--- config.mk ---
export PLATFORM = asap7
export DESIGN_NAME = rx_data_sampling
export DESIGN_NICKNAME = d
export VERILOG_FILES = /design/src/rtl/rx_data_sampling.sv
export SDC_FILE = /design/constraint.sdc
export NUM_CORES = 1
export LEC_CHECK = 0
export BUFFER_PORTS_ARGS = -buffer_cell BUFx4_ASAP7_75t_R
export CORE_UTILIZATION = 50
export CORNER = BC
export DETAILED_ROUTE_END_ITERATION = 7
export GPL_ROUTABILITY_DRIVEN = 1
export PLACE_DENSITY = 0.74
export SETUP_SLACK_MARGIN = 2.0
export SLEW_MARGIN = 20
export SYNTH_ARGS = -nofsm -noshare
export SYNTH_HDL_FRONTEND = slang
export SYNTH_SLANG_ARGS = --single-unit
--- constraint.sdc ---
# times in ps, capacitances in fF
create_clock -name clk -period 224 [get_ports clk]
set_input_delay 11.2 -clock clk [delete_from_list [all_inputs] [get_ports clk]]
set_output_delay 11.2 -clock clk [all_outputs]
set_load 0.5 [all_outputs]
--- src/rtl/rx_data_sampling.sv ---
// UART RX oversampling front end: synchronizes rx_in, counts edges at the prescale rate
// and majority-votes three mid-bit samples. Define RX_NOISE_FLAG_EN to add noise_flag.
module rx_data_sampling #(
  parameter int unsigned PRESCALE_W  = 6,
  parameter int unsigned SYNC_STAGES = 2
) (
  input  logic                  clk,
  input  logic                  reset_n,
  input  logic                  rx_in,
  input  logic [PRESCALE_W-1:0] prescale,
  input  logic                  dat_samp_en,
  output logic                  sampled_bit,
  output logic                  sample_valid,
  output logic                  bit_done,
  output logic [PRESCALE_W-1:0] edge_cnt
`ifdef RX_NOISE_FLAG_EN
  ,
  output logic                  noise_flag
`endif
);

  typedef logic [PRESCALE_W-1:0] cnt_t;

  localparam cnt_t P8  = cnt_t'(8);
  localparam cnt_t P16 = cnt_t'(16);
  localparam cnt_t P32 = cnt_t'(32);

  function automatic cnt_t legal_p(input cnt_t p);
    return (p == P16 || p == P32) ? p : P8;
  endfunction

  logic [SYNC_STAGES-1:0] sync_q;
  logic                   rx_sync;
  logic                   en_d;
  logic                   start;
  cnt_t                   p_lat;
  cnt_t                   cur_p;
  cnt_t                   half;
  cnt_t                   last_edge;
  cnt_t                   pre_last_edge;
  cnt_t                   s0_edge;
  cnt_t                   vote_edge;
  logic                   s0;
  logic                   s1;
  logic                   vote;

  assign rx_sync = sync_q[SYNC_STAGES-1];

  // On the enable cycle itself the latch is not yet loaded, so use the incoming value.
  always_comb begin
    start         = dat_samp_en & ~en_d;
    cur_p         = start ? legal_p(prescale) : p_lat;
    half          = cur_p >> 1;
    last_edge     = cur_p - cnt_t'(1);
    pre_last_edge = cur_p - cnt_t'(2);
    s0_edge       = half - cnt_t'(1);
    vote_edge     = half + cnt_t'(1);
    vote          = (s0 & s1) | (s0 & rx_sync) | (s1 & rx_sync);
  end

  always_ff @(posedge clk or negedge reset_n) begin
    if (!reset_n) begin
      sync_q <= '1;
    end else begin
      sync_q <= {sync_q[SYNC_STAGES-2:0], rx_in};
    end
  end

  // Strobes are registered one edge early so they line up with the counter value they describe.
  always_ff @(posedge clk or negedge reset_n) begin
    if (!reset_n) begin
      en_d         <= 1'b0;
      p_lat        <= P8;
      edge_cnt     <= '0;
      bit_done     <= 1'b0;
      sample_valid <= 1'b0;
      sampled_bit  <= 1'b1;
      s0           <= 1'b1;
      s1           <= 1'b1;
`ifdef RX_NOISE_FLAG_EN
      noise_flag   <= 1'b0;
`endif
    end else begin
      en_d         <= dat_samp_en;
      bit_done     <= 1'b0;
      sample_valid <= 1'b0;
`ifdef RX_NOISE_FLAG_EN
      noise_flag   <= 1'b0;
`endif
      if (start) begin
        p_lat <= legal_p(prescale);
      end
      if (!dat_samp_en) begin
        edge_cnt <= '0;
        s0       <= 1'b1;
        s1       <= 1'b1;
      end else begin
        edge_cnt <= (edge_cnt == last_edge) ? '0 : edge_cnt + cnt_t'(1);
        bit_done <= (edge_cnt == pre_last_edge);
        if (edge_cnt == s0_edge) begin
          s0 <= rx_sync;
        end
        if (edge_cnt == half) begin
          s1 <= rx_sync;
        end
        if (edge_cnt == vote_edge) begin
          sampled_bit  <= vote;
          sample_valid <= 1'b1;
`ifdef RX_NOISE_FLAG_EN
          noise_flag   <= ~((s0 == s1) && (s1 == rx_sync));
`endif
        end
      end
    end
  end

endmodule

==> results by group, run 1 <==
Global route
  • Vias in the first global route: 1812
  • Total GRT Usage: 0.0811
  • Global route total overflow: 0
  • Global-route wire length before repair: 822 um
  • Largest net degree at the start of global routing: 21

Timing
  • Fin crit period: 229 ps
  • Final Hold Viols: 0
  • Slew Viols, Final: 0
  • Final Cycle Share: 1.02
  • Relative max-transition margin: 0.781
  • # setup viols final: 5
  • Final Worst Setup Slack: -4.60 ps
  • Peak Freq: 4370 MHz
  • RSZ-0062 raised after global routing: true
  • Actual slew at the worst max-slew pin: 70.2 ps
  • Aggregate negative setup slack: -12.4 ps
  • Final clock skew: 2.70 ps

Layout
  • Cell Count, Final, Fillers Out: 296
  • Diode count: 0
  • Filler cells: 237
  • Area grow syn2layout: 25.7%
  • Nets: between 200 and 300
  • Fin area: 31.1 um2
  • Share of cells above drive strength 1: 0.455
  • Footprint of the multi-input gates: roughly 15 um2
  • Storage element area: 7.58 um2

Placement
  • Port bufs: 18
  • HPWL Detailed: 415 um
  • Placed insts: 280
  • Placer congestion estimate: 0.521
  • DP Area: ~30 um2

Yosys
  • Ys Warns: 1
  • Leading cell types by count after synthesis: 22 x INVx1, 20 x DFFASRHQNx1, 18 x XNOR2x2
  • Top-area cell type share of the netlist area: 0.307
  • Synth area leaders: DFFASRHQNx1 31%, XNOR2x2 12%, INVx1 3.9%
  • Gate Count Post-Synth: 184
  • Avg Inst Size Synth: 0.134 um2
  • Async SR Flop Fraction: 1.00
  • Seq/Total Area, Yosys: 0.307
  • Mapped Area: 24.7 um2
  • Synth area leader: DFFASRHQNx1
  • Count of cell types in the netlist: 38
  • Flops & latches, synth: 20
  • Count leader, synth: INVx1
  • Ys flop type: DFFASRHQNx1

Floorplanning
  • Row Count: 25
  • Chip width: ~9 um
  • Die area: approximately 80 um2
  • I/O pins: 19
  • Core Region: between 40 and 50 um2
  • Die height: 9.03 um
  • Initial Utilization: 0.525

Worst hold path
  • Worst Min Path Start: dat_samp_en
  • Hold path depth: 3
  • Worst hold path class: input pin to flop
  • Worst Hold Path EP: en_d

Run status
  • Failing checks: negative setup slack
  • Status: complete, but fails checks

CTS
  • Clk root buf: BUFx2
  • Clock Tree Buf Depth: 2
  • CTS Sinks: 20
  • Clk pin slew, worst setup/hold paths: 27 ps
  • CTS tree: built
  • CTS buffer count: 3
  • H-tree depth: 1
  • Clk Latency, worst-skew pair: 36 ps

Worst setup path
  • Reg2reg end: edge_cnt[3]
  • Slack of the worst reg-to-reg path: -5 ps
  • Crit-path max cell delay: 57 ps
  • Ordered cell list for the critical path: NAND2x2 > OR4x2 > AND2x4 > XNOR2x2 > XNOR2x1 > OA31x2 > AND3x1
  • CP arrival: 252 ps
  • Startpoint Class: flop
  • Reg2reg path depth: 7
  • Critical R2R Launch: en_d
  • CP max FO: 6
  • Slowest cell on the critical path: DFFASRHQNx1
  • Setup CP Type: flop to flop
  • Crit. End Element: flop
  • Required time of the critical path: 247 ps

Drt
  • DR vias: 1846
  • DR WL/cell: between 1.5 and 2 um
  • Vias/cell: just over 6
  • DRC: 0
  • Post-DRT Antenna Nets: 0
  • Routed Wire Length: around 500 um
  • DRT Pass-1 Iters: 2
  • Initial DRC Count: 34

Flow run
  • Reported max-cap violation count: 0

Power and ir drop
  • VDD IR-drop max: roughly 2.3 mV
  • Leak: about 20 nW
  • Pwr/cell area: 8760 nW/um2
## critical path: cells and delay by family (launching register included)
kind / cells / cell delay, ps
simple gates: 4 / 90
flops: 1 / 57
xor+xnor: 2 / 40
compound gates: 1 / 27
## timing repair
action | 4_1_cts | 5_1_grt
pin swaps | 9 | 10
setup buffers | 4 | 1
gates resized for setup | 3 | 1
endpoints found under the hold margin | 22 | 0
endpoints found under the setup margin | 9 | 10
hold buffers | 7 | 0
## stage by stage
stage | power (mW) | util | hold WS (ps) | setup WS, ps
finish | 0.272 | 0.660 | 8.31 | -4.60
global route | 0.280 | 0.660 | 7.33 | -9.54
CTS | 0.273 | 0.658 | 8.23 | -5.60
detailed placement | 0.202 | 0.632 | 17.5 | -4.84
global placement | 0.201 | 0.632 | 17.4 | -1.39
floorplan | 0.174 | - | -14.6 | 0.444
## cells in the final DEF (no fill, tap or decap), drive strengths merged, types with 7 or more instances in the layout
cell / n
AND4: 9
OA21: 7
DFFASRHQN: 20
INV: 24
AND2: 12
BUF: 54
AND3: 8
NAND2: 9
OR4: 8
TIEHI: 20
XNOR2: 20
OAI21: 7
AO21: 8
## sequential cells by signal, indices dropped and copies added, names as in the netlist
| register | flops |
|---|---|
| en_d | 1 |
| sync_q | 2 |
| p_lat | 6 |
| sampled_bit | 1 |
| bit_done | 1 |
| s1 | 1 |
| sample_valid | 1 |
| s0 | 1 |
| edge_cnt | 6 |
## report_power, final
part | total [mW] | switching (mW) | leakage, nW | internal [mW]
clock | 0.0671 | 0.0462 | 0.179 | 0.0209
combinational | 0.0993 | 0.0434 | 17.8 | 0.0559
sequential | 0.106 | 0.00514 | 2.18 | 0.100
## kinds of logic after synthesis
family                     share of synthesized area
other                                        0.00177
DFF                                            0.307
buffers and inverters                         0.0850
xor gates and xnor gates                       0.151
and+or+nand+nor                                0.277
adders and majority gates                    0.00531
AOI/OAI and AO/OA                              0.174
## metal layers
metal | GRT usage | wire length, um | up-vias
M2 | 0.167 | 165 | 1010
M4 | 0.0151 | 35 | 20
M7 | 0 | 0 | -
M5 | 0.0224 | 18 | 0
M1 | - | - | 724
M6 | 0 | 0 | 0
M3 | 0.185 | 278 | 92
## worst max path at each step
stage | start | slack [ps] | depth (start not counted) | endpoint
final | en_d | -5 | 7 | edge_cnt[3]
after detailed placement | en_d | -5 | 8 | edge_cnt[3]
after CTS | en_d | -6 | 7 | edge_cnt[3]
after global placement | en_d | -1 | 7 | edge_cnt[2]
after global routing | en_d | -10 | 7 | edge_cnt[3]
after floorplan | en_d | 0.4 | 8 | edge_cnt[2]
## final cells by class
cell class	instances	area share
Multi-Input combinational cell	128	0.483
Inverter	23	0.0338
Clock inverter	1	0.00235
Tap cell	50	0.0469
Clock buffer	3	0.00704
Tie cell	20	0.0282
Sequential cell	20	0.244
Timing Repair Buffer	51	0.154
Note: power is estimated with default switching activity, not from simulation.
==> run 2, diff against run 1 <==
==> constraint.sdc (replaced) <==
# times in ps, capacitances in fF
create_clock -name clk -period 224 [get_ports clk]
set_input_delay 67.2 -clock clk [delete_from_list [all_inputs] [get_ports clk]]
set_output_delay 67.2 -clock clk [all_outputs]
set_load 0.5 [all_outputs]
==> run 2 against run 1 <==
The flow still finishes with violations (negative setup slack). Sequential power hardly changed. Total power up 5.5%. First-iteration DRC count fell by 24%. Routed wire length shrank 3.2%. Flip-flop and latch count stayed put. Cell count grew 0.68%. Clock skew up 0.11 ps. Critical path type is now input pin to flop.
==> results by group, run 2 (synthesis results as in run 1) <==
Run status
  • Status: complete, but fails checks
  • Failing checks: negative setup slack

Layout
  • Nets: 259 (+0.78%)
  • Footprint of the multi-input gates: 15.2 um2 (+1.3%)
  • Most frequent cells in the layout: 35 x BUFx3, 22 x INVx1, 20 x DFFASRHQNx1, 20 x TIEHIx1, 18 x XNOR2x2
  • Share of cells above drive strength 1: 0.464 (+0.00843)
  • Area grow syn2layout: 27.7%
  • Filler cells: 238 (+0.42%)
  • Top Registers: edge_cnt: 6 flops, p_lat: 6 flops, sync_q: 2 flops
  • Storage element area: 7.58 um2 (unchanged)
  • Fin area: 31.6 um2 (+1.6%)
  • Most common cell after layout, fill and taps aside: BUFx3
  • Cell Count, Final, Fillers Out: 298 (+0.68%)
  • Diode count: 0 (unchanged)

Global route
  • Total GRT Usage: 0.0775 (-0.00362)
  • Global-route wire length before repair: 792 um (-3.6%)
  • Global route total overflow: 0 (unchanged)
  • M3 Track Usage GR: 0.175 (-0.00963)
  • Largest net degree at the start of global routing: 21 (unchanged)
  • M2 Track Usage GR: 0.162 (-0.00464)
  • Vias in the first global route: 1756 (-3.1%)
  • GR peak layer: M3
  • Grt M4 use: 0.0161 (+0.00104)

Drt
  • Routed Wire Length: 482 um (-3.2%)
  • DRC: 0 (unchanged)
  • DR vias: 1827 (-1.0%)
  • DRT Pass-1 Iters: 3 (+1)
  • DR WL/cell: 1.62 um (-3.9%)
  • Post-DRT Antenna Nets: 0 (unchanged)
  • Initial DRC Count: 26 (-24%)
  • Vias/cell: 6.13 (-1.7%)

Timing
  • RSZ-0062 raised after global routing: true
  • Slew Viols, Final: 0 (unchanged)
  • Final Worst Setup Slack: -6.29 ps (-1.69 ps)
  • # setup viols final: 8 (+3)
  • Peak Freq: 4340 MHz (-0.74%)
  • Actual slew at the worst max-slew pin: 54.9 ps (-15.3 ps)
  • Final clock skew: 2.80 ps (+0.107 ps)
  • Final Cycle Share: 1.03 (+0.00756)
  • Fin crit period: 230 ps (+1.69 ps)
  • Final Hold Viols: 0 (unchanged)
  • Relative max-transition margin: 0.828 (+0.0477)

CTS
  • Clock Tree Buf Depth: 2 (unchanged)
  • CTS Hold Buffers Added: 0 (-7)
  • Clk root buf: BUFx2
  • CTS tree: built
  • CTS buffer count: 3 (unchanged)
  • Clk Latency, worst-skew pair: 35 ps (about the same)
  • H-tree depth: 1 (unchanged)
  • CTS Sinks: 20 (unchanged)
  • Clk pin slew, worst setup/hold paths: 27 ps (about the same)

Power and ir drop
  • Pwr/cell area: 9090 nW/um2 (+3.8%)
  • Sequential Power Share: 0.368 (-0.020)
  • Leak: 20.9 nW (+3.8%)
  • Cell Int Power: 195 uW (+9.8%)
  • Power, Total: 287 uW (+5.5%)
  • VDD IR-drop max: 2.21 mV (-2.7%)
  • Gate power share: 0.345 (-0.020)
  • Clock share of power: 0.286 (+0.039)
  • Net Sw Power: 92.2 uW (-2.6%)
  • Switching power share of the total: 0.322 (-0.0268)

Worst setup path
  • Startpoint Class: input pin
  • Slack of the worst reg-to-reg path: -2 ps (+3 ps)
  • Reg2reg path depth: 8 (+1)
  • CP arrival: 252 ps (about the same)
  • CP max FO: 7 (+1)
  • Critical R2R Launch: en_d
  • Reg2reg end: edge_cnt[3]
  • Required time of the critical path: 246 ps (about the same)
  • Setup CP Type: input pin to flop
  • Crit. End Element: flop

Floorplanning
  • Die height: 9.03 um (unchanged)
  • Row Count: 25 (unchanged)
  • I/O pins: 19 (unchanged)
  • Die area: 81.5 um2 (unchanged)
  • Chip width: 9.03 um (unchanged)
  • Core Region: 47.0 um2 (unchanged)
  • Initial Utilization: 0.525 (unchanged)

Flow run
  • Reported max-cap violation count: 0 (unchanged)

Worst hold path
  • Worst Hold Path EP: sync_q[1]
  • Worst hold path class: flop to flop
  • Worst Min Path Start: sync_q[0]
  • Hold path depth: 1 (-2)

Placement
  • Placer congestion estimate: 0.506 (-2.9%)
  • DP Area: 30.6 um2 (+3.1%)
  • HPWL Detailed: 406 um (-2.2%)
  • Placed insts: 292 (+4.3%)
  • Port bufs: 18 (unchanged)
==> run 2: how the worst max path moves through the flow <==
stage                        endpoint  depth (start not counted)        start  slack [ps]
after CTS                 edge_cnt[3]                          8  prescale[2]          -5
after floorplan           edge_cnt[2]                          7  prescale[1]         -27
after global routing      edge_cnt[2]                          8  prescale[2]          -7
after global placement    edge_cnt[2]                          8  prescale[1]         -47
final                     edge_cnt[3]                          8  prescale[2]          -6
after detailed placement  edge_cnt[2]                          8  prescale[1]         -50
==> run 2: final cells by class <==
type,instances,area share
Inverter,23,0.0328
Timing Repair Buffer,53,0.159
Sequential cell,20,0.240
Multi-Input combinational cell,128,0.482
Clock buffer,4,0.0125
Tie cell,20,0.0277
Tap cell,50,0.0462
==> run 2: timing repair <==
action / 4_1_cts / 5_1_grt
gates cloned: 0 / 0
pin swaps: 9 / 8
endpoints found under the setup margin: 9 / 10
setup buffers: 2 / 0
resized for setup: 9 / 1
==> run 2: stage by stage <==
step	utilization	setup slack (ps)	hold WS [ps]	TNS [ps]
2_1_floorplan	-	-27.0	30.8	-201
4_1_cts	0.668	-5.09	32.2	-15.0
6_report	0.671	-6.29	31.7	-26.9
5_1_grt	0.671	-7.05	30.8	-32.2
3_5_place_dp	0.652	-50.1	31.9	-473
3_3_place_gp	0.652	-47.2	31.4	-450
==> run 2: worst max-delay path, stage by stage <==
cell	delay [ps]
BUFx6f	9
OR4x1	30
OR4x2	37
AND2x4	21
XNOR2x2	24
XNOR2x1	17
OA31x2	26
AND3x1	19
==> run 2: power groups by stage <==
| stage | combinational (mW) | clock [mW] | sequential, mW |
|---|---|---|---|
| global route | 0.103 | 0.0874 | 0.106 |
| floorplan | 0.0674 | 0 | 0.106 |
| finish | 0.0991 | 0.0821 | 0.106 |
| CTS | 0.0994 | 0.0834 | 0.106 |
| global placement | 0.0965 | 0 | 0.109 |
| detailed placement | 0.0975 | 0 | 0.109 |
==> run 2: routing by layer <==
metal  vias up  part of all wire  wire length [um]
M7           -                 0                 0
M2         994              0.34               164
M3          87              0.55               267
M1         728                 -                 -
M4          18             0.077                37
M5           0             0.027                13
M6           0                 0                 0
==> run 3, diff against run 2 <==
- REMOVE_ABC_BUFFERS: default -> 1
- SETUP_SLACK_MARGIN: 2.0 -> 40.0
==> run 3 against run 2 <==
The run still ends with negative setup slack unresolved. Non-clock buffer count increased by 10. Hold slack hardly changed. Flip-flop and latch count is the same. Clock skew fell by 0.16 ps. Global-route usage increased by 0.47 points. Utilization grew 3.3 points. Highest routed layer unchanged.
==> results by group, run 3 (synthesis results as in run 1) <==
Run status
  • Status: complete, but fails checks
  • Failing checks: negative setup slack

Global route
  • Global route total overflow: 0 (unchanged)
  • Global-route wire length before repair: 830 um (+4.8%)
  • Largest net degree at the start of global routing: 21 (unchanged)
  • Vias in the first global route: 1766 (+0.57%)
  • Total GRT Usage: 0.0822 (+0.00473)

CTS
  • Clk Latency, worst-skew pair: 35 ps (about the same)
  • H-tree depth: 1 (unchanged)
  • CTS buffer count: 3 (unchanged)
  • Clk pin slew, worst setup/hold paths: 26 ps (about the same)
  • Clk root buf: BUFx2
  • CTS Sinks: 20 (unchanged)
  • CTS tree: built
  • Clock Tree Buf Depth: 2 (unchanged)

Layout
  • Top Registers: edge_cnt: 6 flops, p_lat: 6 flops, sync_q: 2 flops
  • Nets: 269 (+3.9%)
  • Footprint of the multi-input gates: 15.3 um2 (+0.48%)
  • Filler cells: 221 (-7.1%)
  • Area grow syn2layout: 34.1%
  • Diode count: 0 (unchanged)
  • Fin util: 0.704 (+0.0332)
  • Most common cell after layout, fill and taps aside: BUFx3
  • Fin area: 33.1 um2 (+4.9%)
  • Most frequent cells in the layout: 39 x BUFx3, 20 x DFFASRHQNx1, 20 x TIEHIx1
  • Cell Count, Final, Fillers Out: 308 (+3.4%)
  • Storage element area: 7.58 um2 (unchanged)
  • Share of cells above drive strength 1: 0.523 (+0.0595)

Drt
  • Post-DRT Antenna Nets: 0 (unchanged)
  • DR WL/cell: 1.68 um (+3.8%)
  • Vias/cell: 6.31 (+2.8%)
  • DR vias: 1942 (+6.3%)
  • Routed wl M3: 278 um (+4.1%)
  • Routed length on M2: 179 um (+9.1%)
  • DRC: 0 (unchanged)
  • Top layer in use: M5
  • DRT Pass-1 Iters: 4 (+1)
  • Initial DRC Count: 10 (-62%)
  • Routed wire length on M4: 43 um (+16%)
  • Routed Wire Length: 517 um (+7.3%)

Timing
  • Final Cycle Share: 1.03 (+0.00681)
  • Slew Viols, Final: 0 (unchanged)
  • Final clock skew: 2.64 ps (-0.162 ps)
  • RSZ-0062 raised after global routing: true
  • Final Hold Viols: 0 (unchanged)
  • Fin crit period: 232 ps (+1.53 ps)
  • # setup viols final: 10 (+2)
  • Actual slew at the worst max-slew pin: 44.6 ps (-10.4 ps)
  • Relative max-transition margin: 0.861 (+0.0324)
  • Aggregate negative setup slack: -44.4 ps (-17.4 ps)
  • Peak Freq: 4310 MHz (-0.66%)
  • Final Worst Setup Slack: -7.82 ps (-1.53 ps)

Worst setup path
  • WP buf/inv: 1 (unchanged)
  • CP max FO: 6 (-1)
  • Crit. End Element: flop
  • Ordered cell list for the critical path: BUFx6f > OR4x1 > OR4x2 > AND2x4 > XNOR2x2 > XNOR2x1 > OA31x2 > AND3x1
  • Critical path's top delay family: simple AND/OR/NAND/NOR gates
  • Reg2reg path depth: 8 (unchanged)
  • Required time of the critical path: 247 ps (about the same)
  • Reg2reg end: edge_cnt[2]
  • Startpoint Class: input pin
  • Slack of the worst reg-to-reg path: -6 ps (-4 ps)
  • CP arrival: 254 ps (+2 ps)
  • Setup CP Type: input pin to flop
  • Slowest cell on the critical path: OR4x2
  • Critical R2R Launch: en_d
  • Crit-path max cell delay: 38 ps (about the same)

Floorplanning
  • Initial Utilization: 0.525 (unchanged)
  • Core Region: 47.0 um2 (unchanged)
  • Die height: 9.03 um (unchanged)
  • Chip width: 9.03 um (unchanged)
  • I/O pins: 19 (unchanged)
  • Row Count: 25 (unchanged)
  • Die area: 81.5 um2 (unchanged)

Power and ir drop
  • Switching power share of the total: 0.321 (-0.000516)
  • Power, Total: 295 uW (+2.9%)
  • Net Sw Power: 94.8 uW (+2.8%)
  • Cell Int Power: 200 uW (+3.0%)
  • Clock share of power: 0.276 (-0.010)
  • Sequential Power Share: 0.358 (-0.010)
  • Pwr/cell area: 8910 nW/um2 (-1.9%)
  • Leak: 23.2 nW (+11%)
  • VDD IR-drop max: 2.35 mV (+6.2%)
  • Gate power share: 0.366 (+0.021)

Worst hold path
  • Worst Min Path Start: sync_q[0]
  • Worst hold path class: flop to flop
  • Worst Hold Path EP: sync_q[1]
  • Hold path depth: 1 (unchanged)

Placement
  • Port bufs: 18 (unchanged)
  • Placer congestion estimate: 0.498 (-1.5%)
  • HPWL Detailed: 387 um (-4.6%)
  • DP Area: 30.4 um2 (-0.86%)
  • Placed insts: 287 (-1.7%)

Flow run
  • Reported max-cap violation count: 0 (unchanged)
-- run 3: what timing repair did --
item | in CTS | in global routing
setup endpoints to repair | 17 | 16
hold buffers | 0 | 0
setup buffers | 11 | 6
resized for setup | 21 | 12
pin swaps | 24 | 18
-- run 3: stage by stage --
stage          hold slack, ps  worst slack, ps
5_1_grt                  31.5            -9.32
3_5_place_dp             31.4            -55.2
4_1_cts                  31.8            -8.74
2_1_floorplan            30.8            -31.3
3_3_place_gp             31.2            -51.4
6_report                 31.7            -7.82
-- run 3: final cells by class --
cell class,instances,share of cell area
flip-flops and latches,20,0.229
repair buffers,63,0.193
tie cells,20,0.0264
well taps,50,0.0440
clock buffers,4,0.0119
multi-input cells,128,0.461
inverters,23,0.0343
-- run 3: per-layer routing --
layer	track usage	up-vias
M1	-	749
M2	0.179	1053
M3	0.178	120
M4	0.0198	20
M5	0.0196	0
M6	0	0
M7	0	-
-- run 3: worst max-delay path by stage --
stage           startpoint          end  slack (ps)  cells past startpoint
3_5_place_dp   prescale[2]  edge_cnt[2]         -55                      8
2_1_floorplan  prescale[2]  edge_cnt[2]         -31                      7
3_3_place_gp   prescale[2]  edge_cnt[2]         -51                      8
5_1_grt               en_d  edge_cnt[2]          -9                      8
6_report       prescale[2]  edge_cnt[2]          -8                      8
4_1_cts               en_d  edge_cnt[3]          -9                      7
-- run 3: power groups by stage --
stage                     logic (mW)  clock network [mW]  registers [mW]
after global placement        0.0952                   0           0.109
after global routing           0.112              0.0858           0.106
after detailed placement      0.0963                   0           0.109
after floorplan               0.0567                   0           0.112
final                          0.108              0.0815           0.106
after CTS                      0.105              0.0830           0.106
